[src/rtl/rv_mul_div_unit.sv]
// RV32M/RV64M multiply/divide unit: radix-2 shift-add multiply, restoring divide.
// Latency: XLEN+1 cycles from accept to resp_valid; 1 cycle for early-out divide corner cases.
// Backpressure: single operation in flight; req_ready only in IDLE, result held in DONE until resp_ready.
module rv_mul_div_unit #(
    parameter int XLEN      = 32,
    parameter int ID_WIDTH  = 5,
    parameter int EARLY_OUT = 1
) (
    input  logic                clk,
    input  logic                rst_n,
    input  logic                flush,
    input  logic                req_valid,
    output logic                req_ready,
    input  logic [2:0]          req_funct3,
    input  logic [XLEN-1:0]     req_rs1,
    input  logic [XLEN-1:0]     req_rs2,
    input  logic [ID_WIDTH-1:0] req_id,
    output logic                resp_valid,
    input  logic                resp_ready,
    output logic [XLEN-1:0]     resp_result,
    output logic [ID_WIDTH-1:0] resp_id
);

    localparam int CW = $clog2(XLEN);
    localparam logic [CW-1:0]   LAST     = CW'(XLEN - 1);
    localparam logic [XLEN-1:0] MOST_NEG = {1'b1, {(XLEN-1){1'b0}}};

    localparam logic [1:0] S_IDLE = 2'd0;
    localparam logic [1:0] S_CALC = 2'd1;
    localparam logic [1:0] S_DONE = 2'd2;

    logic [1:0]          state;
    logic [CW-1:0]       cnt;
    logic [2:0]          funct3_q;
    logic [ID_WIDTH-1:0] id_q;
    logic                neg_q;
    logic [XLEN:0]       acc_hi;
    logic [XLEN-1:0]     acc_lo;
    logic [XLEN-1:0]     opnd;

    logic                req_s1, req_s2, sign1, sign2, rs2_zero, ovf, early, req_neg;
    logic [XLEN-1:0]     mag1, mag2, early_res;

    always_comb begin
        req_s1    = (req_funct3 == 3'd1) || (req_funct3 == 3'd2) ||
                    (req_funct3 == 3'd4) || (req_funct3 == 3'd6);
        req_s2    = (req_funct3 == 3'd1) || (req_funct3 == 3'd4) || (req_funct3 == 3'd6);
        sign1     = req_s1 & req_rs1[XLEN-1];
        sign2     = req_s2 & req_rs2[XLEN-1];
        mag1      = sign1 ? -req_rs1 : req_rs1;
        mag2      = sign2 ? -req_rs2 : req_rs2;
        rs2_zero  = (req_rs2 == '0);
        ovf       = req_funct3[2] & ~req_funct3[0] & (req_rs1 == MOST_NEG) & (&req_rs2);
        early     = (EARLY_OUT != 0) && req_funct3[2] && (rs2_zero || ovf);
        if (rs2_zero)
            early_res = req_funct3[1] ? req_rs1 : '1;
        else
            early_res = req_funct3[1] ? '0 : MOST_NEG;
        // A zero divisor must not flip the all-ones quotient, even for signed DIV.
        if (req_funct3[2])
            req_neg = req_funct3[1] ? sign1 : ((sign1 ^ sign2) & ~rs2_zero);
        else
            req_neg = sign1 ^ sign2;
    end

    logic [XLEN:0]       mul_sum, div_shift, div_diff, nxt_hi;
    logic [XLEN-1:0]     nxt_lo, div_raw, final_res;
    logic [2*XLEN-1:0]   prod, prod_s;

    always_comb begin
        mul_sum   = acc_hi + (acc_lo[0] ? {1'b0, opnd} : '0);
        div_shift = {acc_hi[XLEN-1:0], acc_lo[XLEN-1]};
        div_diff  = div_shift - {1'b0, opnd};
        if (funct3_q[2]) begin
            nxt_hi = div_diff[XLEN] ? div_shift : div_diff;
            nxt_lo = {acc_lo[XLEN-2:0], ~div_diff[XLEN]};
        end else begin
            nxt_hi = {1'b0, mul_sum[XLEN:1]};
            nxt_lo = {mul_sum[0], acc_lo[XLEN-1:1]};
        end
        prod    = {nxt_hi[XLEN-1:0], nxt_lo};
        prod_s  = neg_q ? -prod : prod;
        div_raw = funct3_q[1] ? nxt_hi[XLEN-1:0] : nxt_lo;
        if (funct3_q[2])
            final_res = neg_q ? -div_raw : div_raw;
        else if (funct3_q[1:0] == 2'd0)
            final_res = prod_s[XLEN-1:0];
        else
            final_res = prod_s[2*XLEN-1:XLEN];
    end

    assign req_ready  = (state == S_IDLE);
    assign resp_valid = (state == S_DONE);

    always_ff @(posedge clk or negedge rst_n) begin
        if (!rst_n) begin
            state       <= S_IDLE;
            cnt         <= '0;
            funct3_q    <= '0;
            id_q        <= '0;
            neg_q       <= 1'b0;
            acc_hi      <= '0;
            acc_lo      <= '0;
            opnd        <= '0;
            resp_result <= '0;
            resp_id     <= '0;
        end else if (flush) begin
            state <= S_IDLE;
            cnt   <= '0;
        end else begin
            case (state)
                S_IDLE: begin
                    if (req_valid) begin
                        funct3_q <= req_funct3;
                        id_q     <= req_id;
                        neg_q    <= req_neg;
                        cnt      <= '0;
                        acc_hi   <= '0;
                        acc_lo   <= req_funct3[2] ? mag1 : mag2;
                        opnd     <= req_funct3[2] ? mag2 : mag1;
                        if (early) begin
                            state       <= S_DONE;
                            resp_result <= early_res;
                            resp_id     <= req_id;
                        end else begin
                            state <= S_CALC;
                        end
                    end
                end
                S_CALC: begin
                    acc_hi <= nxt_hi;
                    acc_lo <= nxt_lo;
                    cnt    <= cnt + 1'b1;
                    if (cnt == LAST) begin
                        state       <= S_DONE;
                        resp_result <= final_res;
                        resp_id     <= id_q;
                    end
                end
                S_DONE: begin
                    if (resp_ready)
                        state <= S_IDLE;
                end
                default: state <= S_IDLE;
            endcase
        end
    end

endmodule
[config.mk]
export PLATFORM = ihp-sg13g2
export DESIGN_NAME = rv_mul_div_unit
export DESIGN_NICKNAME = d
export VERILOG_FILES = /design/src/rtl/rv_mul_div_unit.sv
export SDC_FILE = /design/constraint.sdc
export NUM_CORES = 1
export LEC_CHECK = 0
export ABC_AREA = 1
export BUFFER_PORTS_ARGS = -buffer_cell sg13g2_buf_2
export CORE_ASPECT_RATIO = 0.9
export CORE_UTILIZATION = 63
export DETAILED_ROUTE_END_ITERATION = 16
export GPL_ROUTABILITY_DRIVEN = 0
export GPL_TIMING_DRIVEN = 1
export PLACE_DENSITY = 0.92
export SETUP_SLACK_MARGIN = 0.02
export SLEW_MARGIN = 20
export SYNTH_ARGS = -nofsm -noshare
export SYNTH_HDL_FRONTEND = slang
export SYNTH_SLANG_ARGS = --single-unit
[constraint.sdc]
create_clock -name clk -period 7.1 [get_ports clk]
set_clock_uncertainty 0.05 [all_clocks]
set_input_delay 2.13 -clock clk [delete_from_list [all_inputs] [get_ports clk]]
set_output_delay 2.13 -clock clk [all_outputs]
set_load 0.02 [all_outputs]
[ihp-sg13g2_excerpts/config.mk]
# From ihp-sg13g2/config.mk (excerpt)
# A value set with ?= is a default, which the design's own settings replace.
export DONT_USE_CELLS += \
sg13g2_lgcp_1 \
sg13g2_sighold \
sg13g2_slgcp_1 \
sg13g2_dfrbp_2
export IO_PLACER_V ?= Metal2
export IO_PLACER_H ?= Metal3
export MIN_ROUTING_LAYER    ?= Metal2
export MAX_ROUTING_LAYER    ?= Metal5
[ihp-sg13g2_excerpts/tech.lef]
# From ihp-sg13g2/lef/sg13g2_tech.lef (excerpt)
LAYER Metal1
  TYPE ROUTING ;
  DIRECTION HORIZONTAL ;
  PITCH 0.42 ;
  WIDTH 0.16 ;
END Metal1
LAYER Metal2
  TYPE ROUTING ;
  DIRECTION VERTICAL ;
  PITCH 0.48 ;
  WIDTH 0.20 ;
END Metal2
LAYER Metal3
  TYPE ROUTING ;
  DIRECTION HORIZONTAL ;
  PITCH 0.42 ;
  WIDTH 0.20 ;
END Metal3
LAYER Metal4
  TYPE ROUTING ;
  DIRECTION VERTICAL ;
  PITCH 0.48 ;
  WIDTH 0.20 ;
END Metal4
LAYER Metal5
  TYPE ROUTING ;
  DIRECTION HORIZONTAL ;
  PITCH 0.42 ;
  WIDTH 0.20 ;
END Metal5
# From ihp-sg13g2/lef/sg13g2_stdcell.lef (excerpt)
SITE CoreSite
  CLASS CORE ;
  SIZE 0.48 BY 3.78 ;
END CoreSite
[ihp-sg13g2_excerpts/setRC.tcl]
# From ihp-sg13g2/setRC.tcl (excerpt)
# Resistance in kohm and capacitance in pF, per um of wire. Final timing uses extracted values instead.
set_layer_rc -layer Metal2 -resistance 2.53519E-03 -capacitance 1.69121E-04
set_layer_rc -layer Metal3 -resistance 1.54329E-03 -capacitance 1.82832E-04
set_layer_rc -layer Metal4 -resistance 6.31424E-04 -capacitance 1.66454E-04
set_layer_rc -layer Metal5 -resistance 6.84051E-04 -capacitance 8.57431E-05
set_wire_rc -signal -resistance 2.07259E-03 -capacitance 1.73072E-04
set_wire_rc -clock -resistance 2.48603E-03 -capacitance 1.44812E-04
[ihp-sg13g2_excerpts/cells.lib]
/* An excerpt, not the whole library; the values are those that the flow read. It holds, for a
   selection of cell families, the type with the most total area after synthesis of run 1. It also
   covers part of the worst setup path after synthesis of run 1. Delay tables are given for some
   arcs of that path, cut to the rows and columns near its slews and loads. Everything else is left
   out. */
/* ihp-sg13g2/lib/sg13g2_stdcell_typ_1p20V_25C.lib */
library (sg13g2_stdcell_typ_1p20V_25C) {
  delay_model : table_lookup;
  capacitive_load_unit (1,pf);
  leakage_power_unit : "1pW";
  time_unit : "1ns";
  voltage_unit : "1V";
  nom_temperature : 25;
  nom_voltage : 1.2;
  operating_conditions (sg13g2_stdcell_typ_1p20V_25C) {
    process : 1;
    temperature : 25;
    voltage : 1.2;
  }
  lu_table_template (TIMING_DELAY_7x7ds1) {
    variable_1 : input_net_transition;
    variable_2 : total_output_net_capacitance;
  }
  cell (sg13g2_a21oi_1) {
    area : 9.072;
    cell_leakage_power : 114.477;
    pin (Y) {
      direction : "output";
      function : "!((A1*A2)+B1)";
      max_capacitance : 0.3;
    }
    pin (A1) {
      direction : "input";
      capacitance : 0.00301392;
    }
    pin (A2) {
      direction : "input";
      capacitance : 0.00304949;
    }
    pin (B1) {
      direction : "input";
      capacitance : 0.00287829;
    }
  }
  cell (sg13g2_a21oi_2) {
    area : 14.5152;
    pin (Y) {
      direction : "output";
      function : "!((A1*A2)+B1)";
      max_capacitance : 0.6;
      timing () {
        related_pin : "A2";
        timing_sense : negative_unate;
        timing_type : combinational;
        cell_fall (TIMING_DELAY_7x7ds1) {
          index_1 ("0.0186, 0.0966");
          index_2 ("0.001, 0.0468");
          values ( \
            "0.0407251, 0.137925", \
            "0.0687005, 0.175312" \
          );
        }
      }
    }
    pin (A1) {
      direction : "input";
      capacitance : 0.00581304;
    }
    pin (A2) {
      direction : "input";
      capacitance : 0.00608028;
    }
    pin (B1) {
      direction : "input";
      capacitance : 0.00564011;
    }
  }
  cell (sg13g2_buf_8) {
    area : 23.5872;
    pin (X) {
      direction : "output";
      function : "A";
      max_capacitance : 2.4;
      timing () {
        related_pin : "A";
        timing_sense : positive_unate;
        timing_type : combinational;
        cell_fall (TIMING_DELAY_7x7ds1) {
          index_1 ("0.0186, 0.0966");
          index_2 ("0.001, 0.1872");
          values ( \
            "0.0630408, 0.128584", \
            "0.100198, 0.166951" \
          );
        }
      }
    }
    pin (A) {
      direction : "input";
      capacitance : 0.00856578;
    }
  }
  cell (sg13g2_dfrbpq_1) {
    area : 48.9888;
    cell_leakage_power : 510.516;
    pin (Q) {
      direction : "output";
      function : "IQ";
      max_capacitance : 0.3;
    }
    pin (CLK) {
      direction : "input";
      capacitance : 0.00276968;
    }
    pin (D) {
      direction : "input";
      capacitance : 0.00141962;
    }
    pin (RESET_B) {
      direction : "input";
      capacitance : 0.00508666;
    }
    ff (IQ,IQN) {
      clear : "RESET_B'";
      clocked_on : "CLK";
      next_state : "D";
    }
  }
  cell (sg13g2_inv_1) {
    area : 5.4432;
    pin (Y) {
      direction : "output";
      function : "!(A)";
      max_capacitance : 0.3;
      timing () {
        related_pin : "A";
        timing_sense : negative_unate;
        timing_type : combinational;
        cell_fall (TIMING_DELAY_7x7ds1) {
          index_1 ("0.0186, 0.0966");
          index_2 ("0.001, 0.0234");
          values ( \
            "0.0198838, 0.0721482", \
            "0.0396842, 0.11785" \
          );
        }
      }
    }
    pin (A) {
      direction : "input";
      capacitance : 0.00286745;
    }
  }
  cell (sg13g2_nand2_1) {
    area : 7.2576;
    cell_leakage_power : 81.2456;
    pin (Y) {
      direction : "output";
      function : "!(A*B)";
      max_capacitance : 0.3;
    }
    pin (A) {
      direction : "input";
      capacitance : 0.00288593;
    }
    pin (B) {
      direction : "input";
      capacitance : 0.00297812;
    }
  }
  cell (sg13g2_nand2_2) {
    area : 10.8864;
    pin (Y) {
      direction : "output";
      function : "!(A*B)";
      max_capacitance : 0.6;
      timing () {
        related_pin : "A";
        timing_sense : negative_unate;
        timing_type : combinational;
        cell_fall (TIMING_DELAY_7x7ds1) {
          index_1 ("0.0186, 0.0966");
          index_2 ("0.001, 0.0468");
          values ( \
            "0.027759, 0.128487", \
            "0.0486642, 0.169885" \
          );
        }
      }
    }
    pin (A) {
      direction : "input";
      capacitance : 0.00559162;
    }
    pin (B) {
      direction : "input";
      capacitance : 0.00571313;
    }
  }
  cell (sg13g2_nand3_1) {
    area : 9.072;
    pin (Y) {
      direction : "output";
      function : "!(A*B*C)";
      max_capacitance : 0.3;
      timing () {
        related_pin : "B";
        timing_sense : negative_unate;
        timing_type : combinational;
        cell_fall (TIMING_DELAY_7x7ds1) {
          index_1 ("0.0186, 0.0966, 0.174");
          index_2 ("0.001, 0.0234, 0.039");
          values ( \
            "0.0533148, 0.188643, 0.281644", \
            "0.0793009, 0.223065, 0.316535", \
            "0.0964369, 0.254611, 0.349713" \
          );
        }
      }
    }
    pin (A) {
      direction : "input";
      capacitance : 0.00287977;
    }
    pin (B) {
      direction : "input";
      capacitance : 0.00300949;
    }
    pin (C) {
      direction : "input";
      capacitance : 0.00297917;
    }
  }
  cell (sg13g2_nor2_1) {
    area : 7.2576;
    pin (Y) {
      direction : "output";
      function : "!(A+B)";
      max_capacitance : 0.3;
      timing () {
        related_pin : "B";
        timing_sense : negative_unate;
        timing_type : combinational;
        cell_rise (TIMING_DELAY_7x7ds1) {
          index_1 ("0.0186, 0.0966, 0.174");
          index_2 ("0.001, 0.0234");
          values ( \
            "0.0354437, 0.167884", \
            "0.0583183, 0.203188", \
            "0.0706742, 0.236449" \
          );
        }
      }
    }
    pin (A) {
      direction : "input";
      capacitance : 0.00304068;
    }
    pin (B) {
      direction : "input";
      capacitance : 0.00291906;
    }
  }
  cell (sg13g2_nor2_2) {
    area : 10.8864;
    pin (Y) {
      direction : "output";
      function : "!(A+B)";
      max_capacitance : 0.3;
      timing () {
        related_pin : "B";
        timing_sense : negative_unate;
        timing_type : combinational;
        cell_rise (TIMING_DELAY_7x7ds1) {
          index_1 ("0.0966, 0.174");
          index_2 ("0.001, 0.0234");
          values ( \
            "0.0515849, 0.133242", \
            "0.062146, 0.161613" \
          );
        }
      }
    }
    pin (A) {
      direction : "input";
      capacitance : 0.00580332;
    }
    pin (B) {
      direction : "input";
      capacitance : 0.00560432;
    }
  }
  cell (sg13g2_o21ai_1) {
    area : 9.072;
    cell_leakage_power : 126.64;
    pin (Y) {
      direction : "output";
      function : "!((A1+A2)*B1)";
      max_capacitance : 0.3;
    }
    pin (A1) {
      direction : "input";
      capacitance : 0.00337155;
    }
    pin (A2) {
      direction : "input";
      capacitance : 0.0033406;
    }
    pin (B1) {
      direction : "input";
      capacitance : 0.00320963;
    }
  }
}
Word level (Yosys, flattened, before mapping) --
Index checks and enable logic that the tools add are counted.
Storage, ports and cells: bits in latches 0, bits in read-only memories 0, flip-flop bits (word level) 150, word-level logic and storage cells 99, memory bits (writable) 0, memories 0, input port bits 77
Operators by class: multiply operators 0, $lt $le $gt $ge 0, equality and inequality tests 14, mux-type cells 39, add/sub/neg operators 7, divide/modulo/power cells 0, bitwise gates (word level) 11, shift-type cells 0, reductions and logical operators 18
Operator list (count):
- two-way mux 32 bit | 17
- one-hot mux 32 bit (2 select lines) | 2
- two-way mux 33 bit | 3
- negation 32 bit | 3
- one-hot mux 33 bit (2 select lines) | 1
- two-way mux 64 bit | 1
- negation 64 bit | 1
- adder 33 x 32 -> 33 bit | 1
- subtractor 33 x 32 -> 33 bit | 1
- equality test 32 bit (second input constant) | 1
- zero test 32 bit | 1
- AND reduction 32 bit | 1
- two-way mux 5 bit | 5
- one-hot mux 5 bit (2 select lines) | 2
- two-way mux 2 bit | 5
- AND reduction 3 bit | 3
- bitwise AND 1 bit | 6
- equality test 3 bit (second input constant) | 2
- logical OR 1 bit | 6
- != test 3 bit (second input constant) | 2
- one-hot mux 2 bit (3 select lines) | 1
- adder 5 x 1 -> 5 bit (second input constant) | 1
- equality test 5 bit (second input constant) | 1
- AND reduction 5 bit | 1
- other kinds (15) | 21

Longest topological paths before layout --
Gate-level depths: netlist of run 1.
depth after elaboration 10, mapped depth 55, mapped depth without buffers 53

Worst setup path before layout of run 1 --
OpenSTA, ideal clock, no wires.
path type input port to flip-flop, start point input port req_rs1[0], end point register resp_result[27], cell stages on the path 45, library setup time 0.122 ns, arrival 5.423 ns, path slack 1.506 ns, required time 6.928 ns, path through inv_1 -> nand3_1 -> nand2b_1 -> nor2_1 -> inv_1 -> nor2_1 -> inv_1 -> nor2_1 -> nand3b_1 -> nor2_2 -> inv_1 -> nor3_1 -> nand2_1 -> nor2_1 -> inv_1 -> nor2_1 -> inv_1 -> nor3_1 -> [... 9 more ...] -> nor2_1 -> nand2_1 -> nor2_1 -> inv_1 -> nor2_1 -> inv_1 -> nor2_1 -> inv_1 -> nor3_1 -> nand4_1 -> a21oi_2 -> nand2b_2 -> nand2_2 -> buf_8 -> buf_8 -> buf_8 -> nor2b_1 -> a21oi_2
On the way: cells in the longest elaborated chain, start to end 7
RTL lines:
- start: declaration | line 15 | input logic [XLEN-1:0] req_rs1,
- equality test 32 bit | line 53 | ovf = req_funct3[2] & ~req_funct3[0] & (req_rs1 == MOST_NEG) & (&req_rs2);
- bitwise AND 1 bit (2 in a row) | line 53
- logical OR 1 bit | line 54 | early = (EARLY_OUT != 0) && req_funct3[2] && (rs2_zero || ovf);
- logical AND 1 bit | line 54
- != test 2 x 1 -> 1 bit (no source line)
- AND reduction 5 bit (no source line)
- end signal: assignment | line 123 | resp_result <= early_res;
- end signal: assignment | line 136 | resp_result <= final_res;
- end: declaration | line 20 | output logic [XLEN-1:0] resp_result,
Every way passes these cells. A chain may end at the register's enable or synchronous reset.

Final worst setup path of run 1 --
start point input port req_rs1[0], end point register resp_result[18]
Same word-level chain as after synthesis.

Use of the excerpt's cells after synthesis of run 1 --
Instances and area:
- dfrbpq_1 | count 150, area of all instances 7348.3 um^2
- o21ai_1 | count 315, area of all instances 2857.7 um^2
- nand2_1 | count 354, area of all instances 2569.2 um^2
- a21oi_1 | count 260, area of all instances 2358.7 um^2
- nor2_1 | count 264, area of all instances 1916.0 um^2
- inv_1 | count 315, area of all instances 1714.6 um^2
- nand3_1 | count 140, area of all instances 1270.1 um^2
- nand2_2 | count 58, area of all instances 631.4 um^2
- buf_8 | count 25, area of all instances 589.7 um^2
- nor2_2 | count 17, area of all instances 185.1 um^2
- a21oi_2 | count 11, area of all instances 159.7 um^2
- other types (27) | count 606, area of all instances 6647.5 um^2
- total | count 2515, area of all instances 28247.9 um^2

Cell delays on the worst setup path before layout of run 1 --
OpenSTA, ideal clock, no wires.
Launch: path type input port to flip-flop, arrival at the input port 2.1300 ns
Arc by arc:
- inv_1 | pins A to Y, edge in and out fall to rise, input transition 0.0000 ns, fanout 5, load 0.0151 pF, cell delay 0.0529 ns
- nand3_1 | pins B to Y, edge in and out rise to fall, input transition 0.0652 ns, fanout 2, load 0.0051 pF, cell delay 0.0944 ns
- nand2b_1 | pins A_N to Y, edge in and out fall to fall, input transition 0.0707 ns, fanout 2, load 0.0057 pF, cell delay 0.1044 ns
- nor2_1 | pins B to Y, edge in and out fall to rise, input transition 0.0491 ns, fanout 2, load 0.0059 pF, cell delay 0.0745 ns
- inv_1 | pins A to Y, edge in and out rise to fall, input transition 0.0721 ns, fanout 1, load 0.0028 pF, cell delay 0.0392 ns
- nor2_1 | pins B to Y, edge in and out fall to rise, input transition 0.0258 ns, fanout 2, load 0.0059 pF, cell delay 0.0668 ns
- inv_1 | pins A to Y, edge in and out rise to fall, input transition 0.0680 ns, fanout 1, load 0.0028 pF, cell delay 0.0381 ns
- nor2_1 | pins B to Y, edge in and out fall to rise, input transition 0.0250 ns, fanout 3, load 0.0090 pF, cell delay 0.0849 ns
- nand3b_1 | pins B to Y, edge in and out rise to fall, input transition 0.0924 ns, fanout 2, load 0.0083 pF, cell delay 0.1268 ns
- nor2_2 | pins B to Y, edge in and out fall to rise, input transition 0.1004 ns, fanout 2, load 0.0059 pF, cell delay 0.0702 ns
- inv_1 | pins A to Y, edge in and out rise to fall, input transition 0.0570 ns, fanout 2, load 0.0060 pF, cell delay 0.0441 ns
- nor3_1 | pins C to Y, edge in and out fall to rise, input transition 0.0319 ns, fanout 2, load 0.0059 pF, cell delay 0.1035 ns
- [... 21 more ...]
- nor2_1 | pins B to Y, edge in and out fall to rise, input transition 0.0250 ns, fanout 2, load 0.0059 pF, cell delay 0.0666 ns
- inv_1 | pins A to Y, edge in and out rise to fall, input transition 0.0679 ns, fanout 1, load 0.0028 pF, cell delay 0.0380 ns
- nor3_1 | pins C to Y, edge in and out fall to rise, input transition 0.0249 ns, fanout 2, load 0.0058 pF, cell delay 0.1003 ns
- nand4_1 | pins A to Y, edge in and out rise to fall, input transition 0.1122 ns, fanout 1, load 0.0059 pF, cell delay 0.1281 ns
- a21oi_2 | pins A1 to Y, edge in and out fall to rise, input transition 0.1134 ns, fanout 1, load 0.0022 pF, cell delay 0.0740 ns
- nand2b_2 | pins A_N to Y, edge in and out rise to rise, input transition 0.0376 ns, fanout 3, load 0.0111 pF, cell delay 0.0926 ns
- nand2_2 | pins A to Y, edge in and out rise to fall, input transition 0.0408 ns, fanout 1, load 0.0084 pF, cell delay 0.0510 ns
- buf_8 | pins A to X, edge in and out fall to fall, input transition 0.0484 ns, fanout 3, load 0.0279 pF, cell delay 0.0868 ns
- buf_8 | pins A to X, edge in and out fall to fall, input transition 0.0270 ns, fanout 10, load 0.0603 pF, cell delay 0.0879 ns
- buf_8 | pins A to X, edge in and out fall to fall, input transition 0.0381 ns, fanout 10, load 0.0415 pF, cell delay 0.0866 ns
- nor2b_1 | pins A to Y, edge in and out fall to rise, input transition 0.0316 ns, fanout 1, load 0.0062 pF, cell delay 0.0703 ns
- a21oi_2 | pins A2 to Y, edge in and out rise to fall, input transition 0.0714 ns, fanout 1, load 0.0014 pF, cell delay 0.0606 ns
End of the path: arrival 5.4226 ns, required time 6.9285 ns, path slack 1.5059 ns

==> metrics.yaml, run 1 <==
sta:
  rsz0062_at_grt: "no"
  drv_fanout: 1
  fin_crit_sh_pct: 92.3
  tightest_slew_ps: 640
  final_max_slew_viol_count: 0
  slew_headroom_pct: 74.5
  final-hold-violation-count: 0
  finalSetupViolations: 0
  fmaxAchievable_mhz: 153
  whs_ps: 248
  timing.setup.tns_ps: 0
  period_needed_ps: 6550
global_routing:
  antenna_found_initial: 0
  overflow: 0
  grt_first_pass_wirelength_mm: 119
  grt_max_degree: 17
  grt_pass1_vias: 17099
  track_usage_pct: 16.8
clock_tree:
  holdBufCountCts: 0
  clock_path_buffers: 3
  clk_latency_ps: 380
  cts_max_level: 5
  clock-sinks: 150
  root_buffer: "buf_8"
  cts_buffers: 49
  clk_pin_slew_ps: 20
  cts_tree: "built"
  cts_resized: 0
  postCtsSetupBuffers: 0
detailed_routing:
  drc: 0
  wl_per_cell_um: 29.7
  totalWireLength_mm: 79.6
  postRouteAntennaNets: 0
  via_per_inst: 7.09
  vias: 18999
  drt_iter0_drc: 2233
  drtPass1Iterations: 5
synth:
  syn_area_um2: 28300
  seq_area_frac_synth_pct: 26.0
  ys_top_cells_by_count: "nand2_1, inv_1, o21ai_1, nor2_1, a21oi_1"
  yosys.area.top_type_share_pct: 26.0
  syn_inst: 2515
  yosysMostFrequentCell: "nand2_1"
  synth_top_area_cell: "dfrbpq_1"
  synthesis.nets: 2592
  post_synth.cell_area_avg_um2: 11.2
  synthFlopType: "dfrbpq_1"
  synth_area_leaders: "dfrbpq_1, o21ai_1, nand2_1, a21oi_1, nor2_1"
  ys_ff_latch: 150
  yosys_warnings: 1
  synth_cell_types: 38
layout:
  layout-drive-gt1-share_pct: 10.8
  nFillCells: 2088
  final_net_count: 2750
  n_antenna_cell: 0
  syn_to_final_growth_pct: 6.81
worst_setup_path:
  cp-start-kind: "input port"
  crit_family: "simple AND/OR/NAND/NOR gates"
  r2r-start: "acc_lo[31]$_DFFE_PN0P_"
  crit_path_max_fanout: 8
  cp.arrival_ps: 6740
  setup.worst_path.start: "req_rs1[0]"
  end_kind: "flip-flop"
  crit_slowest_cell: "buf_1"
  crit_type: "in -> reg"
  path_common_cell: "nor2_1"
  critPathMaxStageDelay_ps: 200
  reg2reg_setup_slack_ps: 1530
  cp_num_buf_inv: 15
  rr_endpoint: "resp_result[28]$_DFFE_PN0P_"
  worstPathRequired_ps: 7290
  reg2reg_depth: 45
placed_design:
  dp_hpwl_mm: 63.6
  portBuffers: 115
floorplanning:
  die_area_um2: 60900
  fp.dieW_um: 258
  ios: 116
  core_area_um2: 43800
  taps: 0
  start_util_pct: 64.5
  rows: 52
  fp.dieH_um: 236
outcome:
  status: "finished with violations"
  violations: "fanout limit"
power:
  power_density_nw_per_um2: 233
  ir_drop_mv: 8.20
  p_leak_nw: 1050
hold_path:
  hp-class: "reg -> reg"
  min-delay-start: "resp_result[11]$_DFFE_PN0P_"
  whs_endpoint: "resp_result[11]$_DFFE_PN0P_"
  hold_path_depth: 2
run:
  drv_cap: 0
[logic make-up (layout without fill, tap and decap cells)]
kind of cell           after synthesis  count (layout)  share of synthesized area, %
multiplexers                         2               2                         0.128
AO/OA/AOI/OAI                      677             677                          22.8
AND/OR/NAND/NOR                   1031            1031                          30.6
buffers and inverters              524             690                          13.7
flip-flops                         150             150                          26.0
XOR/XNOR                           131             131                          6.73
[sequential cells by signal, indices dropped and copies added, names as in the netlist]
name	flops
resp_result	32
state	2
acc_lo	32
opnd	32
cnt	5
resp_id	5
id_q	5
funct3_q	3
neg_q	1
acc_hi	33
[report_power, final]
| part | internal (mW) | total (mW) | switching [mW] |
|---|---|---|---|
| clock | 0.672 | 0.992 | 0.318 |
| sequential | 1.68 | 1.96 | 0.285 |
| combinational | 1.30 | 4.07 | 2.77 |
[layer usage]
layer   vias to the layer above  routed length (um)  track usage [%]
Metal3                     1689               35600             27.5
Metal5                        -                1390            0.435
Metal1                     8604                   -                -
Metal2                     8565               32300             38.3
Metal4                      141               10300             1.94
[how the worst max path moves through the flow]
stage / endpoint / cells past startpoint
floorplan: resp_result[27]$_DFFE_PN0P_ / 45
global placement: resp_result[2]$_DFFE_PN0P_ / 46
detailed placement: resp_result[2]$_DFFE_PN0P_ / 46
CTS: resp_result[18]$_DFFE_PN0P_ / 46
global route: resp_result[15]$_DFFE_PN0P_ / 46
finish: resp_result[18]$_DFFE_PN0P_ / 46
[layout by cell type (no fill, tap or decap), types with 34 or more instances in the layout]
cell / instances
a22oi_1: 60
nand3_1: 140
buf_2: 115
xnor2_1: 100
dfrbpq_1: 150
nand2_1: 354
a21oi_1: 260
nor2_1: 264
nand2b_1: 34
nor3_1: 56
inv_1: 325
o21ai_1: 315
buf_1: 181
nand2_2: 58
[cell type report]
type,instances,area [um^2],area share (%)
inverters,335,1890,6.27
repair buffers,296,2360,7.81
flip-flops and latches,150,7350,24.4
clock inverters,10,54.4,0.180
clock buffers,49,1500,4.98
multi-input cells,1841,17000,56.4
[worst reg2reg max path, delay by kind of cell (launching register included)]
kind | cells | stage delay (ps)
AND/OR/NAND/NOR | 40 | 4560
AO/OA/AOI/OAI | 4 | 420
flip-flops | 1 | 250
buffers and inverters | 1 | 130
[metrics by stage]
stage	instances	utilization, %	setup slack (ps)	total power, mW	instance area (um^2)
floorplan	2515	-	1510	4.84	28300
global placement	2622	65.4	815	5.67	28600
detailed placement	2622	65.4	501	5.80	28600
CTS	2681	68.9	818	6.84	30200
global route	2681	68.9	292	7.39	30200
finish	2681	68.9	547	7.03	30200
Note: power is estimated with default switching activity, not from simulation.
==> run 2, diff against run 1 <==
--- a/config.mk
+++ b/config.mk
@@ -12,6 +12,7 @@
 export DETAILED_ROUTE_END_ITERATION = 16
 export GPL_ROUTABILITY_DRIVEN = 0
 export GPL_TIMING_DRIVEN = 1
+export MAX_ROUTING_LAYER = Metal4
 export PLACE_DENSITY = 0.92
 export SETUP_SLACK_MARGIN = 0.02
 export SLEW_MARGIN = 20
==> run 2 against run 1 <==
Sequential power is essentially flat. Critical endpoint unchanged. Power grew 0.27%. The flow still finishes with violations (fanout limit). Hold slack got worse by 2.1 ps. Clock power is essentially flat. Core utilization unchanged. Combinational power hardly changed. Routed wire length about the same. Via count rose by 0.39%. Design area did not move.
==> metrics.yaml, run 2 (same netlist as run 1, synthesis figures left out) <==
worst_setup_path:
  r2r-start: "acc_lo[31]$_DFFE_PN0P_"  # unchanged
  path_common_cell: "nor2_1"  # unchanged
  cp.arrival_ps: 6750  # was 6740 ps
  critPathMaxStageDelay_ps: 200  # about the same
  cp-start-kind: "input port"  # unchanged
  cp_num_buf_inv: 15  # unchanged
  reg2reg_depth: 46  # was 45
  worstPathRequired_ps: 7280  # was 7290 ps
  end_kind: "flip-flop"  # unchanged
  critical_path_depth: 46  # unchanged
  crit_type: "in -> reg"  # unchanged
  rr_endpoint: "resp_result[30]$_DFFE_PN0P_"  # was resp_result[28]$_DFFE_PN0P_
  reg2reg_setup_slack_ps: 1550  # was 1530 ps
  crit_family: "simple AND/OR/NAND/NOR gates"  # unchanged
  crit_slowest_cell: "buf_1"  # unchanged
  crit_path_max_fanout: 8  # unchanged
clock_tree:
  cts_tree: "built"  # unchanged
  clock-sinks: 150  # unchanged
  clk_latency_ps: 380  # about the same
  holdBufCountCts: 0  # unchanged
  root_buffer: "buf_8"  # unchanged
  postCtsSetupBuffers: 0  # unchanged
  clock_path_buffers: 3  # unchanged
  cts_max_level: 5  # unchanged
  clk_pin_slew_ps: 20  # about the same
  cts_buffers: 49  # unchanged
  cts_resized: 0  # unchanged
sta:
  drv_fanout: 1  # unchanged
  fmaxAchievable_mhz: 152  # was 153 MHz
  whs_ps: 246  # was 248 ps
  finalSetupViolations: 0  # unchanged
  rsz0062_at_grt: "no"  # unchanged
  final-hold-violation-count: 0  # unchanged
  finalWorstSetupSlack_ps: 537  # was 547 ps
  final_max_slew_viol_count: 0  # unchanged
  timing.setup.tns_ps: 0  # unchanged
  tightest_slew_ps: 649  # was 640 ps
  slew_headroom_pct: 74.1  # was 74.5%
  fin_crit_sh_pct: 92.4  # was 92.3%
  period_needed_ps: 6560  # was 6550 ps
floorplanning:
  taps: 0  # unchanged
  start_util_pct: 64.5  # unchanged
  die_area_um2: 60900  # unchanged
  fp.dieW_um: 258  # unchanged
  rows: 52  # unchanged
  ios: 116  # unchanged
  core_area_um2: 43800  # unchanged
  fp.dieH_um: 236  # unchanged
hold_path:
  whs_endpoint: "resp_result[11]$_DFFE_PN0P_"  # unchanged
  hp-class: "reg -> reg"  # unchanged
  min-delay-start: "resp_result[11]$_DFFE_PN0P_"  # unchanged
  hold_path_depth: 2  # unchanged
placed_design:
  dp_cells: 2622  # unchanged
  pre_cts_ws_ps: 501  # unchanged
  portBuffers: 115  # unchanged
  dp_hpwl_mm: 63.6  # unchanged
layout:
  largest_reg_flops: 33  # unchanged
  seq_area_um2: 7350  # unchanged
  max_flop_register: "acc_hi"  # unchanged
  syn_to_final_growth_pct: 6.81  # unchanged
  final_net_count: 2750  # unchanged
  final_util_pct: 68.9  # unchanged
  multi_input_area_um2: 17000  # unchanged
  layout-drive-gt1-share_pct: 10.8  # unchanged
  nFillCells: 2088  # unchanged
  final_cells: 2681  # unchanged
  n_antenna_cell: 0  # unchanged
  final_common_cell: "nand2_1"  # unchanged
  most-common-layout-cells: "nand2_1, inv_1, o21ai_1, nor2_1, a21oi_1"  # unchanged
power:
  power_switching_mw: 3.39  # was 3.37 mW
  seqPwrFrac_pct: 27.9  # about the same
  combPwrFrac_pct: 58.0  # was 57.9%
  pwr-share-clk_pct: 14.1  # about the same
  ir_drop_mv: 8.42  # was 8.20 mV
  p_leak_nw: 1050  # unchanged
  power_density_nw_per_um2: 233  # about the same
  p_int_mw: 3.65  # about the same
  swShare_pct: 48.1  # was 48.0%
detailed_routing:
  drc: 0  # unchanged
  wl_per_cell_um: 29.7  # about the same
  totalWireLength_mm: 79.6  # about the same
  via_per_inst: 7.11  # was 7.09
  postRouteAntennaNets: 0  # unchanged
  vias: 19073  # was 18999
  drtPass1Iterations: 6  # was 5
  drt_iter0_drc: 2299  # was 2233
outcome:
  status: "finished with violations"  # unchanged
  violations: "fanout limit"  # unchanged
global_routing:
  antenna_found_initial: 0  # unchanged
  grt_max_degree: 17  # unchanged
  track_usage_pct: 23.2  # was 16.8%
  grt_first_pass_wirelength_mm: 120  # was 119 mm
  overflow: 0  # unchanged
  grt_pass1_vias: 17249  # was 17099
run:
  drv_cap: 0  # unchanged
==> run 2: cell counts in the layout (fill, tap and decap cells not counted) <==
No cell type changed its count.
==> run 2: routing by layer <==
metal | global-route usage (%) | vias up | routed length (um)
Metal5 | - | - | 0
Metal4 | 1.34 | 0 | 10200
Metal3 | 28.0 | 1762 | 36900
Metal2 | 39.0 | 8702 | 32500
Metal1 | - | 8609 | -
==> run 2: worst min-delay path, stage by stage, from the launching register on <==
cell and delay (ps):
dfrbpq_1 170, nand2_1 40, o21ai_1 40
==> run 2: cell type report <==
class | instances | share of cell area [%]
clock inverters | 10 | 0.180
repair buffers | 296 | 7.81
multi-input cells | 1841 | 56.4
flip-flops and latches | 150 | 24.4
clock buffers | 49 | 4.98
inverters | 335 | 6.27
==> run 2: worst max path at each step <==
stage | from | end | slack (ps)
finish | req_rs1[0] | resp_result[18]$_DFFE_PN0P_ | 540
global route | req_rs1[0] | resp_result[15]$_DFFE_PN0P_ | 290
CTS | req_rs1[0] | resp_result[18]$_DFFE_PN0P_ | 820
detailed placement | req_rs1[0] | resp_result[2]$_DFFE_PN0P_ | 500
global placement | req_rs1[0] | resp_result[2]$_DFFE_PN0P_ | 820
floorplan | req_rs1[0] | resp_result[27]$_DFFE_PN0P_ | 1510
==> run 2: stage by stage <==
step / area [um^2] / power, mW
6_report: 30200 / 7.04
3_5_place_dp: 28600 / 5.80
2_1_floorplan: 28300 / 4.84
5_1_grt: 30200 / 7.40
3_3_place_gp: 28600 / 5.67
4_1_cts: 30200 / 6.84
==> run 2: power by group through the flow <==
stage               Sequential, mW  Combinational [mW]  Clock, mW
finish                        1.97                4.09      0.992
global route                  1.98                4.39       1.02
CTS                           1.95                3.91      0.981
detailed placement            1.95                3.85          0
global placement              1.94                3.72          0
floorplan                     1.84                3.00          0
==> run 3, diff against run 2 <==
--- a/config.mk
+++ b/config.mk
@@ -5,15 +5,14 @@
 export SDC_FILE = /design/constraint.sdc
 export NUM_CORES = 1
 export LEC_CHECK = 0
-export ABC_AREA = 1
 export BUFFER_PORTS_ARGS = -buffer_cell sg13g2_buf_2
 export CORE_ASPECT_RATIO = 0.9
-export CORE_UTILIZATION = 63
+export CORE_UTILIZATION = 65
 export DETAILED_ROUTE_END_ITERATION = 16
 export GPL_ROUTABILITY_DRIVEN = 0
 export GPL_TIMING_DRIVEN = 1
 export MAX_ROUTING_LAYER = Metal4
-export PLACE_DENSITY = 0.92
+export PLACE_DENSITY = 0.93
 export SETUP_SLACK_MARGIN = 0.02
 export SLEW_MARGIN = 20
 export SYNTH_ARGS = -nofsm -noshare
==> run 3 against run 2 <==
The run still ends with fanout limit unresolved. Design area increased by 23%. Critical path type unchanged. Register-to-register slack improved by 40 ps. Global-route usage increased by 3.2 points. Highest routed layer unchanged. Clock power hardly changed. Largest power group unchanged. Maximum frequency increased by 13%. Worst setup slack improved by 750 ps. Combinational power down 49%. Via count increased by 34%. Die area is 21% higher. Hold slack improved by 0.67 ps. Synthesized cell count up 23%.
==> metrics.yaml, run 3 <==
outcome:
  status: "finished with violations"  # unchanged
  violations: "fanout limit"  # unchanged
worst_setup_path:
  end_kind: "flip-flop"  # unchanged
  r2r-start: "funct3_q[2]$_DFFE_PN0P_"  # was acc_lo[31]$_DFFE_PN0P_
  cp.arrival_ps: 6010  # was 6750 ps
  rr_endpoint: "resp_result[31]$_DFFE_PN0P_"  # was resp_result[30]$_DFFE_PN0P_
  worstPathRequired_ps: 7300  # was 7280 ps
  crit_path_max_fanout: 8  # unchanged
  cp-start-kind: "input port"  # unchanged
  crit_type: "in -> reg"  # unchanged
  reg2reg_depth: 21  # was 46
  reg2reg_setup_slack_ps: 1590  # was 1550 ps
hold_path:
  min-delay-start: "resp_result[21]$_DFFE_PN0P_"  # was resp_result[11]$_DFFE_PN0P_
  hold_path_depth: 2  # unchanged
  hp-class: "reg -> reg"  # unchanged
  whs_endpoint: "resp_result[21]$_DFFE_PN0P_"  # was resp_result[11]$_DFFE_PN0P_
clock_tree:
  cts_resized: 0  # unchanged
  clk_latency_ps: 390  # was 380 ps
  clock_path_buffers: 3  # unchanged
  postCtsSetupBuffers: 0  # unchanged
  cts_tree: "built"  # unchanged
  cts_buffers: 49  # unchanged
  cts_max_level: 5  # unchanged
  clock-sinks: 150  # unchanged
  holdBufCountCts: 0  # unchanged
  clk_pin_slew_ps: 30  # was 20 ps
  root_buffer: "buf_8"  # unchanged
synth:
  seq_area_frac_synth_pct: 20.3  # was 26.0%
  synth_cell_types: 37  # was 38
  syn_area_um2: 36300  # was 28300 um^2
  synth_xor_area_share_pct: 8.24  # was 6.73%
  synth-compound-area-share_pct: 22.1  # was 22.8%
  synthesis.nets: 3178  # was 2592
  synth_comb_area_leader: "simple AND/OR/NAND/NOR gates"  # unchanged
  ys_top_cells_by_count: "o21ai_1, nand2_1, buf_1, nor2_1, a21oi_1"  # was nand2_1, inv_1, o21ai_1, nor2_1, a21oi_1
  yosysMostFrequentCell: "o21ai_1"  # was nand2_1
  post_synth.cell_area_avg_um2: 11.7  # was 11.2 um^2
  yosys_warnings: 1  # unchanged
  yosys.area_share.simple_pct: 31.1  # was 30.6%
  syn_inst: 3101  # was 2515
  ys_ff_latch: 150  # unchanged
  synthFlopType: "dfrbpq_1"  # unchanged
  synth_area_leaders: "dfrbpq_1, o21ai_1, nand2_1, buf_1, mux2_1"  # was dfrbpq_1, o21ai_1, nand2_1, a21oi_1, nor2_1
  synth_top_area_cell: "dfrbpq_1"  # unchanged
  synthMuxAreaShare_pct: 6.12  # was 0.128%
  yosys.area.top_type_share_pct: 20.3  # was 26.0%
layout:
  syn_to_final_growth_pct: 2.62  # was 6.81%
  n_antenna_cell: 0  # unchanged
  largest_reg_flops: 33  # unchanged
  finalInstanceArea_um2: 37200  # was 30200 um^2
  layout-drive-gt1-share_pct: 6.04  # was 10.8%
  max_flop_register: "acc_hi"  # unchanged
  most-common-layout-cells: "o21ai_1, nand2_1, buf_1, nor2_1, a21oi_1"  # was nand2_1, inv_1, o21ai_1, nor2_1, a21oi_1
  final_common_cell: "o21ai_1"  # was nand2_1
  final_net_count: 3214  # was 2750
floorplanning:
  core_area_um2: 54500  # was 43800 um^2
  ios: 116  # unchanged
  taps: 0  # unchanged
  fp.dieW_um: 284  # was 258 um
  rows: 58  # was 52
  fp.dieH_um: 259  # was 236 um
  die_area_um2: 73600  # was 60900 um^2
  start_util_pct: 66.6  # was 64.5%
global_routing:
  overflow: 0  # unchanged
  track_usage_pct: 26.4  # was 23.2%
  grt_first_pass_wirelength_mm: 164  # was 120 mm
  antenna_found_initial: 0  # unchanged
  grt_max_degree: 17  # unchanged
  grt_pass1_vias: 22736  # was 17249
detailed_routing:
  drc: 0  # unchanged
  drt_iter0_drc: 3777  # was 2299
  postRouteAntennaNets: 0  # unchanged
  vias: 25485  # was 19073
  totalWireLength_mm: 110  # was 79.6 mm
  via_per_inst: 8.10  # was 7.11
  wl_per_cell_um: 34.9  # was 29.7 um
  drtPass1Iterations: 7  # was 6
placed_design:
  place_area_um2: 35700  # was 28600 um^2
  dp_hpwl_mm: 85.4  # was 63.6 mm
  portBuffers: 115  # unchanged
power:
  power_mw: 4.49  # was 7.04 mW
  power_density_nw_per_um2: 121  # was 233 nW/um^2
  power_switching_mw: 1.82  # was 3.39 mW
  swShare_pct: 40.6  # was 48.1%
  seqPwrFrac_pct: 31.2  # was 27.9%
  combPwrFrac_pct: 46.2  # was 58.0%
  p_int_mw: 2.66  # was 3.65 mW
  ir_drop_mv: 2.83  # was 8.42 mV
  p_leak_nw: 1340  # was 1050 nW
  pwr-share-clk_pct: 22.6  # was 14.1%
sta:
  slew_headroom_pct: 69.0  # was 74.1%
  fmaxAchievable_mhz: 172  # was 152 MHz
  timing.setup.tns_ps: 0  # unchanged
  final_max_slew_viol_count: 0  # unchanged
  finalSetupViolations: 0  # unchanged
  drv_fanout: 1  # unchanged
  final-hold-violation-count: 0  # unchanged
  fin_crit_sh_pct: 81.8  # was 92.4%
  tightest_slew_ps: 776  # was 649 ps
  period_needed_ps: 5810  # was 6560 ps
  rsz0062_at_grt: "no"  # unchanged
run:
  drv_cap: 0  # unchanged
[run 3: cell count changes in the layout (fill, tap and decap cells not counted), sizes merged, moves of 49 or more]
cell    previous run  this run
inv              345       124
buf              345       460
mux2               2       116
a221oi             7        82
and2              11        69
a21oi            271       218
o21ai            315       367
nor4               3        52
[run 3: worst max path at each step]
stage,start,slack [ps],cells past startpoint,to
floorplan,req_rs1[0],2000,25,resp_result[31]$_DFFE_PN0P_
global placement,req_rs2[0],1550,21,resp_id[1]$_DFFE_PN0P_
detailed placement,req_rs2[1],1170,20,resp_id[2]$_DFFE_PN0P_
CTS,req_rs2[0],1490,21,resp_id[2]$_DFFE_PN0P_
finish,req_rs2[0],1290,21,resp_id[2]$_DFFE_PN0P_
global route,req_rs2[0],1030,21,resp_id[2]$_DFFE_PN0P_
[run 3: per-stage QoR]
stage	setup slack (ps)	hold slack [ps]	std cells	utilization (%)
after floorplan	2000	220	3101	-
after global placement	1550	227	3086	65.4
after detailed placement	1170	229	3086	65.4
after CTS	1490	241	3145	68.3
after global routing	1030	258	3145	68.3
final	1290	246	3145	68.3
[run 3: power by group through the flow]
stage	logic [mW]	registers, mW	clock network (mW)
floorplan	1.56	1.32	0
global placement	1.84	1.39	0
detailed placement	1.91	1.40	0
CTS	1.96	1.39	0.994
global route	2.18	1.40	1.04
finish	2.07	1.40	1.01
[run 3: kinds of logic (layout without fill, tap and decap cells)]
kind of cell	count (synthesis)	count (layout)
buf+inv	540	584
simple gates	1289	1289
flops	150	150
xor+xnor	206	206
compound gates	797	797
mux	119	119
[run 3: critical path, stage by stage]
cell      delay (ps)
buf_2             90
nor4_1           290
and4_1           250
nand2b_1         110
or4_1            210
nor4_1           230
nand2b_1         130
nor2_1           100
nand2b_1         100
or3_1            200
or4_1            240
or4_1            240
nor3_1           390
o21ai_1          210
or2_1            190
and2_1           160
buf_1            170
buf_1            190
buf_1            200
nand2_1          100
o21ai_1           80
[run 3: area by class of cell]
cell class / count / area, um^2
fillers: 2494 / 17300
clock buffers: 49 / 1500
multi-input cells: 2411 / 24500
flip-flops and latches: 150 / 7350
repair buffers: 411 / 3190
inverters: 114 / 630
clock inverters: 10 / 54.4
[run 3: routing by layer]
metal	up-vias	track usage (%)	part of all wire, %	wire (um)
Metal1	10792	-	-	-
Metal2	11554	45.2	38	42000
Metal3	3139	29.3	44	48100
Metal4	0	3.76	18	19700
Metal5	-	-	0	0
